===== src/rtl/pc_seq_pkg.sv =====
// Shared definitions for the program-counter sequencer: op codes and
// return-address-stack sizing helper.
package pc_seq_pkg;

  localparam logic [2:0] OP_HOLD = 3'b000;
  localparam logic [2:0] OP_CALL = 3'b001;
  localparam logic [2:0] OP_RET  = 3'b010;
  localparam logic [2:0] OP_SEQ  = 3'b011;
  localparam logic [2:0] OP_JMP  = 3'b100;
  localparam logic [2:0] OP_JR   = 3'b101;
  localparam logic [2:0] OP_BT   = 3'b110;
  localparam logic [2:0] OP_BF   = 3'b111;

  // Pointer width for a stack of the given depth; never narrower than one bit.
  function automatic int ras_ptr_w(input int depth);
    return (depth > 1) ? $clog2(depth) : 1;
  endfunction

endpackage


===== src/rtl/pc_ras.sv =====
// Circular return-address stack. A push onto a full stack overwrites the
// oldest entry; a pop from an empty stack leaves all state untouched.
module pc_ras
  import pc_seq_pkg::*;
#(
  parameter int RAS_DEPTH = 4,
  parameter int PC_W      = 32
) (
  input  logic            clk,
  input  logic            rst_n,
  input  logic            push_i,
  input  logic            pop_i,
  input  logic [PC_W-1:0] push_data_i,
  output logic [PC_W-1:0] pop_data_o,
  output logic            full_o,
  output logic            empty_o,
  output logic            ovf_o,
  output logic            unf_o
);

  localparam int PW = ras_ptr_w(RAS_DEPTH);
  localparam int CW = PW + 1;

  logic [PC_W-1:0] mem_q [RAS_DEPTH];
  logic [PW-1:0]   top_q, top_d;
  logic [CW-1:0]   cnt_q, cnt_d;

  assign full_o     = (cnt_q == CW'(RAS_DEPTH));
  assign empty_o    = (cnt_q == '0);
  assign ovf_o      = push_i & full_o;
  assign unf_o      = pop_i & empty_o;
  assign pop_data_o = mem_q[top_q];

  // top_q indexes the newest entry; power-of-two depth lets the pointer wrap freely.
  always_comb begin
    top_d = top_q;
    cnt_d = cnt_q;
    if (push_i) begin
      top_d = top_q + PW'(1);
      cnt_d = full_o ? cnt_q : cnt_q + CW'(1);
    end else if (pop_i && !empty_o) begin
      top_d = top_q - PW'(1);
      cnt_d = cnt_q - CW'(1);
    end
  end

  always_ff @(posedge clk or negedge rst_n) begin
    if (!rst_n) begin
      top_q <= '0;
      cnt_q <= '0;
    end else begin
      top_q <= top_d;
      cnt_q <= cnt_d;
    end
  end

  always_ff @(posedge clk) begin
    if (push_i) mem_q[top_d] <= push_data_i;
  end

endmodule


===== src/rtl/pc_sequencer.sv =====
// Program-counter sequencer: next-PC selection, redirect priority, stall and
// a return-address stack for CALL/RET.
module pc_sequencer
  import pc_seq_pkg::*;
#(
  parameter int              PC_W      = 32,
  parameter int              IMM_W     = 16,
  parameter logic [PC_W-1:0] RESET_VEC = '0,
  parameter int              RAS_DEPTH = 4
) (
  input  logic             clk,
  input  logic             rst_n,
  input  logic             op_valid,
  input  logic [2:0]       op,
  input  logic [IMM_W-1:0] imm,
  input  logic [PC_W-1:0]  jreg,
  input  logic             cond,
  input  logic             stall,
  input  logic             redirect,
  input  logic [PC_W-1:0]  redirect_pc,
  output logic [PC_W-1:0]  pc,
  output logic             taken,
  output logic             ras_ovf,
  output logic             ras_unf
);

  localparam logic [PC_W-1:0] FOUR     = PC_W'(4);
  localparam logic [PC_W-1:0] LOW_MASK = (PC_W'(1) << (IMM_W + 2)) - PC_W'(1);
  localparam logic [PC_W-1:0] WORD_MSK = ~PC_W'(3);

  logic [PC_W-1:0] pc_q, pc_d;
  logic            taken_q, taken_d;
  logic            ovf_q, ovf_d;
  logic            unf_q, unf_d;

  logic            ras_push, ras_pop;
  logic [PC_W-1:0] ras_top;
  logic            ras_full, ras_empty, ras_ovf_w, ras_unf_w;

  logic [PC_W-1:0] seq_pc, region_pc, branch_pc, imm_sext;

  assign seq_pc    = pc_q + FOUR;
  assign region_pc = (pc_q & ~LOW_MASK) | (PC_W'(imm) << 2);
  assign imm_sext  = PC_W'($signed(imm));
  assign branch_pc = pc_q + (imm_sext << 2);

  // Inputs are qualified by op_valid and sampled on the rising edge; stall
  // overrides everything, and redirect outranks any op in the same cycle.
  always_comb begin
    pc_d     = pc_q;
    taken_d  = 1'b0;
    ras_push = 1'b0;
    ras_pop  = 1'b0;
    if (!stall) begin
      if (redirect) begin
        pc_d    = redirect_pc & WORD_MSK;
        taken_d = 1'b1;
      end else if (op_valid) begin
        case (op)
          OP_CALL: begin
            ras_push = 1'b1;
            pc_d     = region_pc;
            taken_d  = 1'b1;
          end
          OP_RET: begin
            ras_pop = 1'b1;
            pc_d    = ras_empty ? seq_pc : ras_top;
            taken_d = !ras_empty;
          end
          OP_SEQ: pc_d = seq_pc;
          OP_JMP: begin
            pc_d    = region_pc;
            taken_d = 1'b1;
          end
          OP_JR: begin
            pc_d    = jreg & WORD_MSK;
            taken_d = 1'b1;
          end
          OP_BT: begin
            pc_d    = cond ? branch_pc : seq_pc;
            taken_d = cond;
          end
          OP_BF: begin
            pc_d    = cond ? seq_pc : branch_pc;
            taken_d = !cond;
          end
          default: pc_d = pc_q;
        endcase
      end
    end
    ovf_d = ras_ovf_w;
    unf_d = ras_unf_w;
  end

  always_ff @(posedge clk or negedge rst_n) begin
    if (!rst_n) begin
      pc_q    <= RESET_VEC;
      taken_q <= 1'b0;
      ovf_q   <= 1'b0;
      unf_q   <= 1'b0;
    end else begin
      pc_q    <= pc_d;
      taken_q <= taken_d;
      ovf_q   <= ovf_d;
      unf_q   <= unf_d;
    end
  end

  pc_ras #(
    .RAS_DEPTH (RAS_DEPTH),
    .PC_W      (PC_W)
  ) u_ras (
    .clk         (clk),
    .rst_n       (rst_n),
    .push_i      (ras_push),
    .pop_i       (ras_pop),
    .push_data_i (seq_pc),
    .pop_data_o  (ras_top),
    .full_o      (ras_full),
    .empty_o     (ras_empty),
    .ovf_o       (ras_ovf_w),
    .unf_o       (ras_unf_w)
  );

  assign pc      = pc_q;
  assign taken   = taken_q;
  assign ras_ovf = ovf_q;
  assign ras_unf = unf_q;

endmodule


===== config.mk =====
export PLATFORM = asap7
export DESIGN_NAME = pc_sequencer
export DESIGN_NICKNAME = d
export VERILOG_FILES = /design/src/rtl/pc_seq_pkg.sv /design/src/rtl/pc_ras.sv /design/src/rtl/pc_sequencer.sv
export SDC_FILE = /design/constraint.sdc
export NUM_CORES = 1
export LEC_CHECK = 0
export BUFFER_PORTS_ARGS = -buffer_cell BUFx2_ASAP7_75t_R
export CAP_MARGIN = 15
export CORE_MARGIN = 1.2
export CORE_UTILIZATION = 40
export CORNER = BC
export CTS_CLUSTER_SIZE = 8
export DETAILED_ROUTE_END_ITERATION = 12
export GPL_TIMING_DRIVEN = 0
export PLACE_DENSITY_LB_ADDON = 0.1
export SLEW_MARGIN = 30
export SYNTH_ARGS = -nofsm -noshare
export SYNTH_HDL_FRONTEND = slang
export SYNTH_SLANG_ARGS = --single-unit
export TNS_END_PERCENT = 50

===== constraint.sdc =====
# times in ps, capacitances in fF
create_clock -name clk -period 600 [get_ports clk]
set_input_delay 120 -clock clk [delete_from_list [all_inputs] [get_ports clk]]
set_output_delay 120 -clock clk [all_outputs]
set_load 10 [all_outputs]

==> Word-level counts from Yosys, hierarchy flattened <==
Memories as Yosys holds them, arrays and structs flattened.
Index checks and enable logic that the tools add are counted.
{ "word_totals": {"ff_bits": 40, "ram_bits": 128, "out_inout_bits": 35, "memories": 1} }
{ "mem_list": {"columns": ["memory", "words", "width", "read_ports", "rd_clocked_by_memory_dff", "wr", "line", "source"], "rows": [
  ["u_ras.mem_q", 4, 32, 1, 0, 1, "pc_ras.sv:24", "logic [PC_W-1:0] mem_q [RAS_DEPTH];"]
]} }
{ "classes": {"n_addsub": 6, "eq_ne": 9, "n_mux": 25, "bitwise": 4, "n_reduce_logical": 11} }
{ "ops": {"columns": ["operator", "n"], "rows": [
  ["$pmux W32 S6", 1],
  ["$mux W32", 5],
  ["$add A32 B3 Y32 const B", 1],
  ["$add A32 B32 Y32", 1],
  ["$or A32 B18 Y32", 1],
  ["$eq A3 B3 Y1 const B", 5],
  ["$mux W1", 13],
  ["$mux W3", 3],
  ["$reduce_bool A7 Y1", 1],
  ["$eq A3 B2 Y1 const B", 2],
  ["$mux W2", 2],
  ["$pmux W1 S4", 1],
  ["$reduce_bool A2 Y1", 2],
  ["$add A3 B1 Y3 const B", 1],
  ["$eq A3 B1 Y1 const B", 1],
  ["$logic_not A3 Y1", 1],
  ["$reduce_and A3 Y1", 1],
  ["$reduce_or A3 Y1", 1],
  ["$sub A3 B1 Y3 const B", 1],
  ["$add A2 B1 Y2 const B", 1],
  ["$and A1 B1 Y1", 2],
  ["$logic_not A1 Y1", 2],
  ["$ne A2 B2 Y1 const B", 1],
  ["$reduce_and A2 Y1", 1],
  ["4 further kinds", 4]
]} }

==> Depth between registers and ports, before layout <==
Gate-level depths: netlist of run 1.
{ "depth": {"ltp_word": 8, "depth_mapped": 13, "mapped_depth_nobuf": 12} }

==> Hierarchy <==
A second synthesis of run 1 with hierarchy kept.
{ "hier_totals": {"hier_cells": 1292, "hier_area_um2": 167.510} }
{ "by_module_without_submodules": {"columns": ["mod", "n_inst", "cells_per_inst", "area_per_inst_um2", "seq_area_each_um2"], "rows": [
  ["pc_ras", 1, 666, 90.965, 39.220],
  ["pc_sequencer", 1, 626, 76.545, 13.268]
]} }

==> Least setup slack after synthesis of run 1 <==
Ideal clock, no wire load.
{ "synth_timing": {"path_kind": "in2reg", "start": "in imm[15]", "end": "reg pc_q[23], in the netlist pc[23]", "t_arrival_ps": 335.2, "t_required_ps": 585.1, "setup_slack_ps": 250.0, "stages": 9, "n_path_buf": 2, "path_cell_list": "BUFx2 -> BUFx2 -> XNOR2x2 -> AND2x2 -> AO32x1 -> AO21x1 -> XOR2x2 -> AO221x1 -> OA211x2"} }
{ "synth_via": {"elab_chain_cells": 5, "word_cells_on_any_way": 6, "classes_between": "1 x add/sub; 5 x mux"} }
{ "synth_rtl": {"columns": ["element", "line", "source"], "rows": [
  ["start: declaration", "pc_sequencer.sv:15", "input logic [IMM_W-1:0] imm,"],
  ["$add A32 B32 Y32 (*)", "pc_sequencer.sv:45", "assign branch_pc = pc_q + (imm_sext << 2);"],
  ["$mux W32, on equally long branches", "pc_sequencer.sv:80, pc_sequencer.sv:84", null],
  ["$pmux W32 S6 (*)", "pc_sequencer.sv:59", "case (op)"],
  ["$mux W32 (*)", "pc_sequencer.sv:58", "end else if (op_valid) begin"],
  ["$mux W32 (*)", "pc_sequencer.sv:55", "if (redirect) begin"],
  ["end signal: assignment", "pc_sequencer.sv:102", "pc_q <= pc_d;"],
  ["end: declaration", "pc_sequencer.sv:31", "logic [PC_W-1:0] pc_q, pc_d;"]
]} }
Mark *: on every way between the ends. The rest lies on a longest branch, timed or not. The select of a mux whose other input is x is not followed.
A chain may end at the register's enable or synchronous reset.

==> Final worst setup path of run 1 <==
{ "layout_timing": {"start": "reg pc_q[5], in the netlist pc[5]", "end": "reg pc_q[30], in the netlist pc[30]"} }
{ "layout_via": {"elab_chain_cells": 5, "word_cells_on_any_way": 8, "classes_between": "2 x add/sub; 6 x mux"} }
{ "layout_rtl": {"columns": ["element", "line"], "rows": [
  ["$add A32 B3 Y32 / $add A32 B32 Y32 (equally long branches)", "pc_sequencer.sv:42, pc_sequencer.sv:45"],
  ["$mux W32, on equally long branches", "pc_sequencer.sv:67, pc_sequencer.sv:80, pc_sequencer.sv:84"],
  ["$pmux W32 S6 (*)", "pc_sequencer.sv:59"],
  ["$mux W32 (*)", "pc_sequencer.sv:58"],
  ["$mux W32 (*)", "pc_sequencer.sv:55"]
]} }
Marks and branches as above.

==> reports/results.tsv, run 1 <==
stage	metric	value	unit
run_status	status	finished clean	
logic_synthesis	seq_area_frac_synth	32.3	%
timing	grt_setup_unrepaired	false	
cells_and_area	final.fill_count	2253	
global_route	grt_first_pass_wirelength	7180	um
clock_network	cts_tree	done	
timing	skew	4.97	ps
logic_synthesis	ys_types	40	
placement	gp_congestion	0.585	
cells_and_area	num-nets-final	1589	
timing	maxSlewViolCount	0	
logic_synthesis	synthCells	1325	
setup_path	cp_slowest_cell	DFFASRHQNx1	
setup_path	crit_path_max_incr_delay	59	ps
global_route	grtUsageTotal	11.7	%
logic_synthesis	synthTopCellsByArea	DFFHQNx1 (23%), AO21x1 (13%), DFFASRHQNx1 (9.3%), XNOR2x2 (5.8%), NOR2x1 (5.3%)	
placement	hpwl	3800	um
setup_path	crit_type	reg -> reg	
logic_synthesis	syn_area	162	um^2
logic_synthesis	synth_top_cell_by_area	DFFHQNx1	
setup_path	r2r_cells	11	
clock_network	cts_root_buf	BUFx4	
worst_hold_path	min_path_type	reg -> reg	
setup_path	crit_chain	OR5x1 -> OR5x1 -> BUFx3 -> OR3x2 -> OR5x1 -> OR3x2 -> XNOR2x1 -> OA21x2 -> OA21x2 -> AO21x1 -> OR3x1	
cells_and_area	antenna_cells	0	
clock_network	numCtsBuffers	17	
timing	worst_slack	223	ps
route	dr_wl_m3	2430	um
setup_path	worstReg2RegStart	pc[5]$_DFFE_PN0P_	
floorplanning	core-area	401	um^2
global_route	grt_pass1_vias	11618	
clock_network	hold_buffers	0	
clock_network	cts_resized	0	
logic_synthesis	yosysWarnings	1	
route	via_per_inst	8.17	
timing	max_slew_margin	46.1	%
clock_network	clkSlewWorstSetupHoldPaths	14	ps
power_and_ir_drop	ir_drop	2.96	mV
power_and_ir_drop	power_density	11800	mW/mm^2
logic_synthesis	synthFlopType	DFFHQNx1	
timing	worst_pin_slew	173	ps
logic_synthesis	synth_area_per_cell	0.123	um^2
route	first_pass_iters	6	
clock_network	clk_latency	65	ps
floorplanning	die_h	22.5	um
setup_path	critPathMaxFanout	7	
placement	io_buffers	115	
run	maxCapViolCount	0	
logic_synthesis	synth_top_area_share	23.0	%
floorplanning	io_pins	124	
cells_and_area	drive_gt1_share	37.4	%
route	route.m4.wl	413	um
placement	dp_worst_setup_slack	211	ps
route	post_drt_wl_per_cell	3.03	um
route	vias	13555	
logic_synthesis	ys_ff_latch	168	
timing	fin_crit_sh	62.8	%
route	ant_nets	0	
clock_network	htree_levels	4	
setup_path	crit_required	659	ps
power_and_ir_drop	p_leak	113	nW
logic_synthesis	async_flop_share	23.8	%
route	wl_m2	2070	um
route	initialDrtViolationCount	344	
setup_path	cp.arrival	435	ps
clock_network	postCtsSetupBuffers	0	
timing	fin_tns_setup	0	ps
setup_path	ff2ff_setup_slack	223	ps
cells_and_area	syn_to_final_growth	12.7	%
floorplanning	dieArea	508	um^2
clock_network	clock_sinks	168	
setup_path	critPathMostFrequentCell	OR5x1	
timing	setup_viol_count_final	0	
timing	finalHoldViolCount	0	
setup_path	reg2reg_to	pc[30]$_DFFE_PN0P_	
route	drc	0	
setup_path	startpoint_type	register	
clock_network	cts.path.max_buffers	2	
floorplanning	start_util	40.5	%
setup_path	endpoint	pc[30]$_DFFE_PN0P_	
route	wl	5020	um
setup_path	end_kind	register	
setup_path	startpoint	pc[5]$_DFFE_PN0P_	
floorplanning	rows	74	
global_route	overflow	0	
floorplanning	die_x	22.5	um
timing	period_needed	377	ps
timing	fmax	2660	MHz
global_route	grt_start_max_net_pins	41	
==> cell usage in the layout (no fill, tap or decap), drive strengths merged <==
| cell | count |
|---|---|
| OA211 | 62 |
| MAJ | 10 |
| OAI21 | 20 |
| OA222 | 1 |
| DFFHQN | 128 |
| AND3 | 27 |
| AND2 | 91 |
| AOI21 | 13 |
| OA22 | 5 |
| OR3 | 34 |
| AND5 | 2 |
| AOI211 | 1 |
| AO221 | 53 |
| NOR2 | 99 |
| INV | 131 |
| OR4 | 5 |
| FA | 2 |
| CKINVDC | 3 |
| DFFASRHQN | 40 |
| NAND3 | 4 |
| NAND2 | 65 |
| NOR3 | 2 |
| AO22 | 11 |
| AO32 | 2 |
| TIEHI | 40 |
| OA33 | 1 |
| OAI22 | 3 |
| OR2 | 18 |
| OA21 | 49 |
| AO21 | 242 |
| AO33 | 1 |
| AND4 | 21 |
| OR5 | 7 |
| AO211 | 1 |
| XOR2 | 19 |
| XNOR2 | 60 |
| BUF | 238 |
==> metrics by stage <==
stage / cell area [um^2] / cells / hold slack (ps) / utilization (%) / total power (W)
after global placement: 177 / 1627 / 44.2 / 44.0 / 0.00174
after floorplan: 164 / 1364 / 43.0 / - / 0.00158
after detailed placement: 177 / 1627 / 44.4 / 44.0 / 0.00174
final: 183 / 1659 / 44.6 / 45.6 / 0.00216
after CTS: 183 / 1659 / 45.1 / 45.6 / 0.00215
after global routing: 183 / 1659 / 46.2 / 45.6 / 0.00221
==> worst min-delay path by stage <==
stage / to / from / slack [ps] / cells past startpoint
after detailed placement: u_ras.mem_q[1][0]$_DFFE_PP_ / u_ras.mem_q[1][0]$_DFFE_PP_ / 44 / 2
after CTS: u_ras.mem_q[1][3]$_DFFE_PP_ / u_ras.mem_q[1][3]$_DFFE_PP_ / 45 / 2
final: u_ras.mem_q[1][0]$_DFFE_PP_ / u_ras.mem_q[1][0]$_DFFE_PP_ / 45 / 2
after floorplan: u_ras.mem_q[1][0]$_DFFE_PP_ / u_ras.mem_q[1][0]$_DFFE_PP_ / 43 / 2
after global routing: u_ras.mem_q[0][11]$_DFFE_PP_ / u_ras.mem_q[0][11]$_DFFE_PP_ / 46 / 2
after global placement: u_ras.mem_q[1][3]$_DFFE_PP_ / u_ras.mem_q[1][3]$_DFFE_PP_ / 44 / 2
==> routing by layer <==
metal | vias to the layer above | global-route usage, % | share of wire [%]
M7 | - | 0 | 0
M6 | 0 | 0 | 0
M5 | 0 | 2.02 | 2.1
M4 | 93 | 2.11 | 8.2
M3 | 857 | 23.9 | 48
M2 | 7722 | 28.5 | 41
M1 | 4883 | - | -
==> synth_stat cells (7+ instances only) <==
library cell  instances
AND2x2               91
AND3x1               27
AND4x1               21
AO21x1              242
AO221x1              53
AO22x1               11
AOI21x1              13
BUFx2                97
DFFASRHQNx1          40
DFFHQNx1            128
INVx1               126
MAJx2                10
NAND2x1              65
NOR2x1               99
OA211x2              62
OA21x2               49
OAI21x1              20
OR2x2                18
OR3x1                32
OR5x1                 7
XNOR2x2              59
XOR2x2               19
==> flip-flops by register name, indices dropped and copies added, names as in the netlist <==
signal	cells
u_ras.mem_q	128
pc	32
u_ras.cnt_q	3
u_ras.top_q	2
ras_ovf	1
ras_unf	1
taken	1
==> power breakdown <==
group / internal [W] / switching, W / total (W)
combinational: 0.000505 / 0.000539 / 0.00104
clock: 0.000232 / 0.000184 / 0.000417
sequential: 0.000605 / 0.0000891 / 0.000694
total: 0.00134 / 0.000812 / 0.00216
==> cells by family after synthesis <==
group                    Yosys count  synth area share [%]
AO/OA/AOI/OAI                    465                  30.0
buffers and inverters            225                  7.89
AND/OR/NAND/NOR                  375                  20.9
adder cells (fa/ha/maj)           12                  1.06
flip-flops                       168                  32.3
XOR/XNOR                          79                  7.81
other                              1                0.0269
==> cell type report <==
| class | instances | area, um^2 | area share, % |
|---|---|---|---|
| Timing Repair Buffer | 115 | 8.38 | 4.58 |
| Buffer | 99 | 7.30 | 3.99 |
| Tie cell | 40 | 1.75 | 0.956 |
| Clock buffer | 24 | 4.77 | 2.60 |
| Sequential cell | 168 | 52.5 | 28.7 |
| Tap cell | 148 | 4.32 | 2.36 |
| Clock inverter | 8 | 1.50 | 0.820 |
| Inverter | 126 | 5.51 | 3.01 |
| Multi-Input combinational cell | 931 | 97.0 | 53.0 |
==> critical path, delay by kind of cell (launching register included) <==
kind | cells | cell delay (ps)
AOI/OAI and AO/OA | 3 | 50
xor gates and xnor gates | 1 | 24
buffers and inverters | 1 | 19
DFF | 1 | 59
and+or+nand+nor | 6 | 210
No activity file was read; power rests on OpenSTA's default activity.
==> inputs of run 2 (changes only) <==
- clock period: 600 -> 300 ps (I/O delays scaled with it)
==> run 2 against run 1 <==
Compared with the run above: fmax rose by 19%; utilization grew 0.89 points; combinational power up 110%; sequential share of layout area fell by 0.55 points; sequential power grew 99%; the flow now finishes with violations (negative setup slack); non-clock buffer count up 36; sequential cell count unchanged.
==> reports/results.tsv, run 2 (synthesis gave the netlist of run 1 again) <==
stage	metric	value	unit	change
timing	maxSlewViolCount	0		unchanged
floorplanning	io_pins	124		unchanged
route	post_drt_wl_per_cell	3.04	um	+0.49%
floorplanning	die_x	22.5	um	unchanged
setup_path	critPathMaxFanout	4		-3
clock_network	cts_tree	done		
timing	skew	5.37	ps	+0.403 ps
clock_network	cts.path.max_buffers	2		unchanged
cells_and_area	drive_gt1_share	39.5	%	+2.1 points
timing	fmax	3150	MHz	+19%
power_and_ir_drop	p_seq_share	31.9	%	-0.3 points
route	wl	5150	um	+2.7%
cells_and_area	largest_reg_flops	128		unchanged
floorplanning	dieArea	508	um^2	unchanged
route	dr_wl_m3	2460	um	+1.0%
power_and_ir_drop	power_density	23200	mW/mm^2	+97%
power_and_ir_drop	power_frac_clock	18.6	%	-0.7 points
route	wl_m2	2080	um	+0.34%
timing	max_slew_margin	48.1	%	+2.1 points
floorplanning	rows	74		unchanged
timing	finalHoldViolCount	0		unchanged
floorplanning	core-area	401	um^2	unchanged
setup_path	cp.arrival	378	ps	-57 ps
cells_and_area	seq_area	52.5	um^2	unchanged
cells_and_area	finalNonFillerCells	1695		+2.2%
setup_path	crit_type	reg -> reg		
power_and_ir_drop	p_sw_share	37.8	%	+0.060 points
timing	fin_crit_sh	106	%	+43 points
route	drc	0		unchanged
placement	gp_congestion	0.578		-1.2%
global_route	grtUsageTotal	12.0	%	+0.31 points
clock_network	numCtsBuffers	17		unchanged
route	initialDrtViolationCount	438		+27%
clock_network	cts_root_buf	BUFx4		
timing	setup_viol_count_final	16		+16
cells_and_area	layout_common_cells	AO21x1 (239), BUFx2 (211), DFFHQNx1 (128), INVx1 (123), NOR2x1 (98)		
route	via_per_inst	8.14		-0.41%
power_and_ir_drop	total_power	0.00433	W	+100%
cells_and_area	multiInputGateArea	97.4	um^2	+0.39%
global_route	grt_first_pass_wirelength	7340	um	+2.2%
cells_and_area	final_common_cell	AO21x1		
timing	worst_pin_slew	166	ps	-6.65 ps
route	route.m4.wl	526	um	+27%
run_status	violations	negative setup slack		
run_status	status	finished with violations		
clock_network	clk_latency	66	ps	about the same
cells_and_area	syn_to_final_growth	14.9	%	
power_and_ir_drop	p_leak	117	nW	+3.7%
power_and_ir_drop	p_int	0.00270	W	+100%
route	ant_nets	0		unchanged
route	first_pass_iters	6		unchanged
placement	io_buffers	115		unchanged
placement	hpwl	3770	um	-0.66%
power_and_ir_drop	comb_power_share	49.5	%	+1.0 points
power_and_ir_drop	p_sw	0.00164	W	+100%
cells_and_area	num-nets-final	1625		+2.3%
clock_network	clkSlewWorstSetupHoldPaths	14	ps	about the same
timing	grt_setup_unrepaired	true		
run	maxCapViolCount	0		unchanged
clock_network	clock_sinks	168		unchanged
route	vias	13792		+1.7%
cells_and_area	final.fill_count	2204		-2.2%
timing	worst_slack	-17.6	ps	-241 ps
global_route	overflow	0		unchanged
power_and_ir_drop	ir_drop	6.82	mV	+130%
floorplanning	start_util	40.5	%	unchanged
timing	period_needed	318	ps	-59.0 ps
floorplanning	die_h	22.5	um	unchanged
placement	post-place-cells	1627		unchanged
cells_and_area	antenna_cells	0		unchanged
cells_and_area	top_register	u_ras.mem_q		
setup_path	crit_required	360	ps	-298 ps
global_route	grt_start_max_net_pins	41		unchanged
clock_network	htree_levels	4		unchanged
worst_hold_path	min_path_type	in -> reg		
setup_path	startpoint_type	register		
setup_path	end_kind	register		
global_route	grt_pass1_vias	11830		+1.8%
## run 2: changes by cell type in the layout (fill, tap and decap cells not counted), moves of 3 or more
cell    before  now
BUFx2      214  211
INVx1      126  123
AO21x1     242  239
BUFx3        1   34
AND2x4       0    4
BUFx6f       1    5
AND2x2      91   87
AO21x2       0    3
## run 2: worst paths after layout
path                                         startpoint                           end  slack [ps]  cells after the start
max                                  pc[11]$_DFFE_PN0P_            pc[30]$_DFFE_PN0P_         -18                     10
min                                     redirect_pc[27]            pc[27]$_DFFE_PN0P_           8                      3
max reg2reg                          pc[11]$_DFFE_PN0P_            pc[30]$_DFFE_PN0P_         -18                     10
min reg2reg                u_ras.mem_q[3][28]$_DFFE_PP_  u_ras.mem_q[3][28]$_DFFE_PP_          45                      2
max in group asynchronous                         rst_n             pc[1]$_DFFE_PN0P_         239                      1
min in group asynchronous                         rst_n            pc[16]$_DFFE_PN0P_          21                      1
## run 2: area by class of cell
| type | count | area share, % |
|---|---|---|
| tie | 40 | 0.938 |
| sequential | 168 | 28.1 |
| clock buffer | 23 | 2.41 |
| buffer | 97 | 3.80 |
| tap | 148 | 2.31 |
| multi-input combinational | 931 | 52.2 |
| clock inverter | 9 | 0.805 |
| inverter | 126 | 3.00 |
| timing repair buffer | 153 | 6.43 |
## run 2: worst max-delay path, cell delays in order (launching register included)
cell and delay (ps):
DFFASRHQNx1 51, OR4x1 33, OR5x1 45, OR3x2 32, OR5x1 32, OR3x2 31, XNOR2x1 19, OA21x2 14
OA21x2 17, AO21x1 16, OR3x1 19
## run 2: timing repair
| action | in CTS | in global routing |
|---|---|---|
| setup endpoints to repair | 32 | 27 |
| hold buffers | 0 | 0 |
| pin swaps | 27 | 25 |
| gates resized for setup | 18 | 2 |
| setup buffers | 31 | 7 |
| gates cloned | 0 | 0 |
## run 2: layer usage
metal	share of wire (%)	track usage (%)
M2	40	29.2
M3	48	24.1
M4	10	2.90
M5	1.8	1.97
M6	0	0
M7	0	0
## run 2: stage by stage
step	instance area (um^2)	hold slack (ps)	utilization [%]	setup TNS, ps	setup slack, ps
after global routing	187	5.39	46.5	-158	-19.8
after floorplan	164	43.0	-	-276	-33.1
final	187	8.42	46.5	-112	-17.6
after CTS	186	6.13	46.4	-154	-23.7
after global placement	177	44.2	44.0	-1174	-60.4
after detailed placement	177	44.3	44.0	-1145	-60.3
## run 2: power groups by stage
| stage | combinational [W] | clock, W | sequential (W) |
|---|---|---|---|
| floorplan | 0.00175 | 0 | 0.00140 |
| global placement | 0.00206 | 0 | 0.00142 |
| detailed placement | 0.00207 | 0 | 0.00142 |
| CTS | 0.00213 | 0.000810 | 0.00138 |
| global route | 0.00222 | 0.000836 | 0.00139 |
| finish | 0.00215 | 0.000806 | 0.00138 |
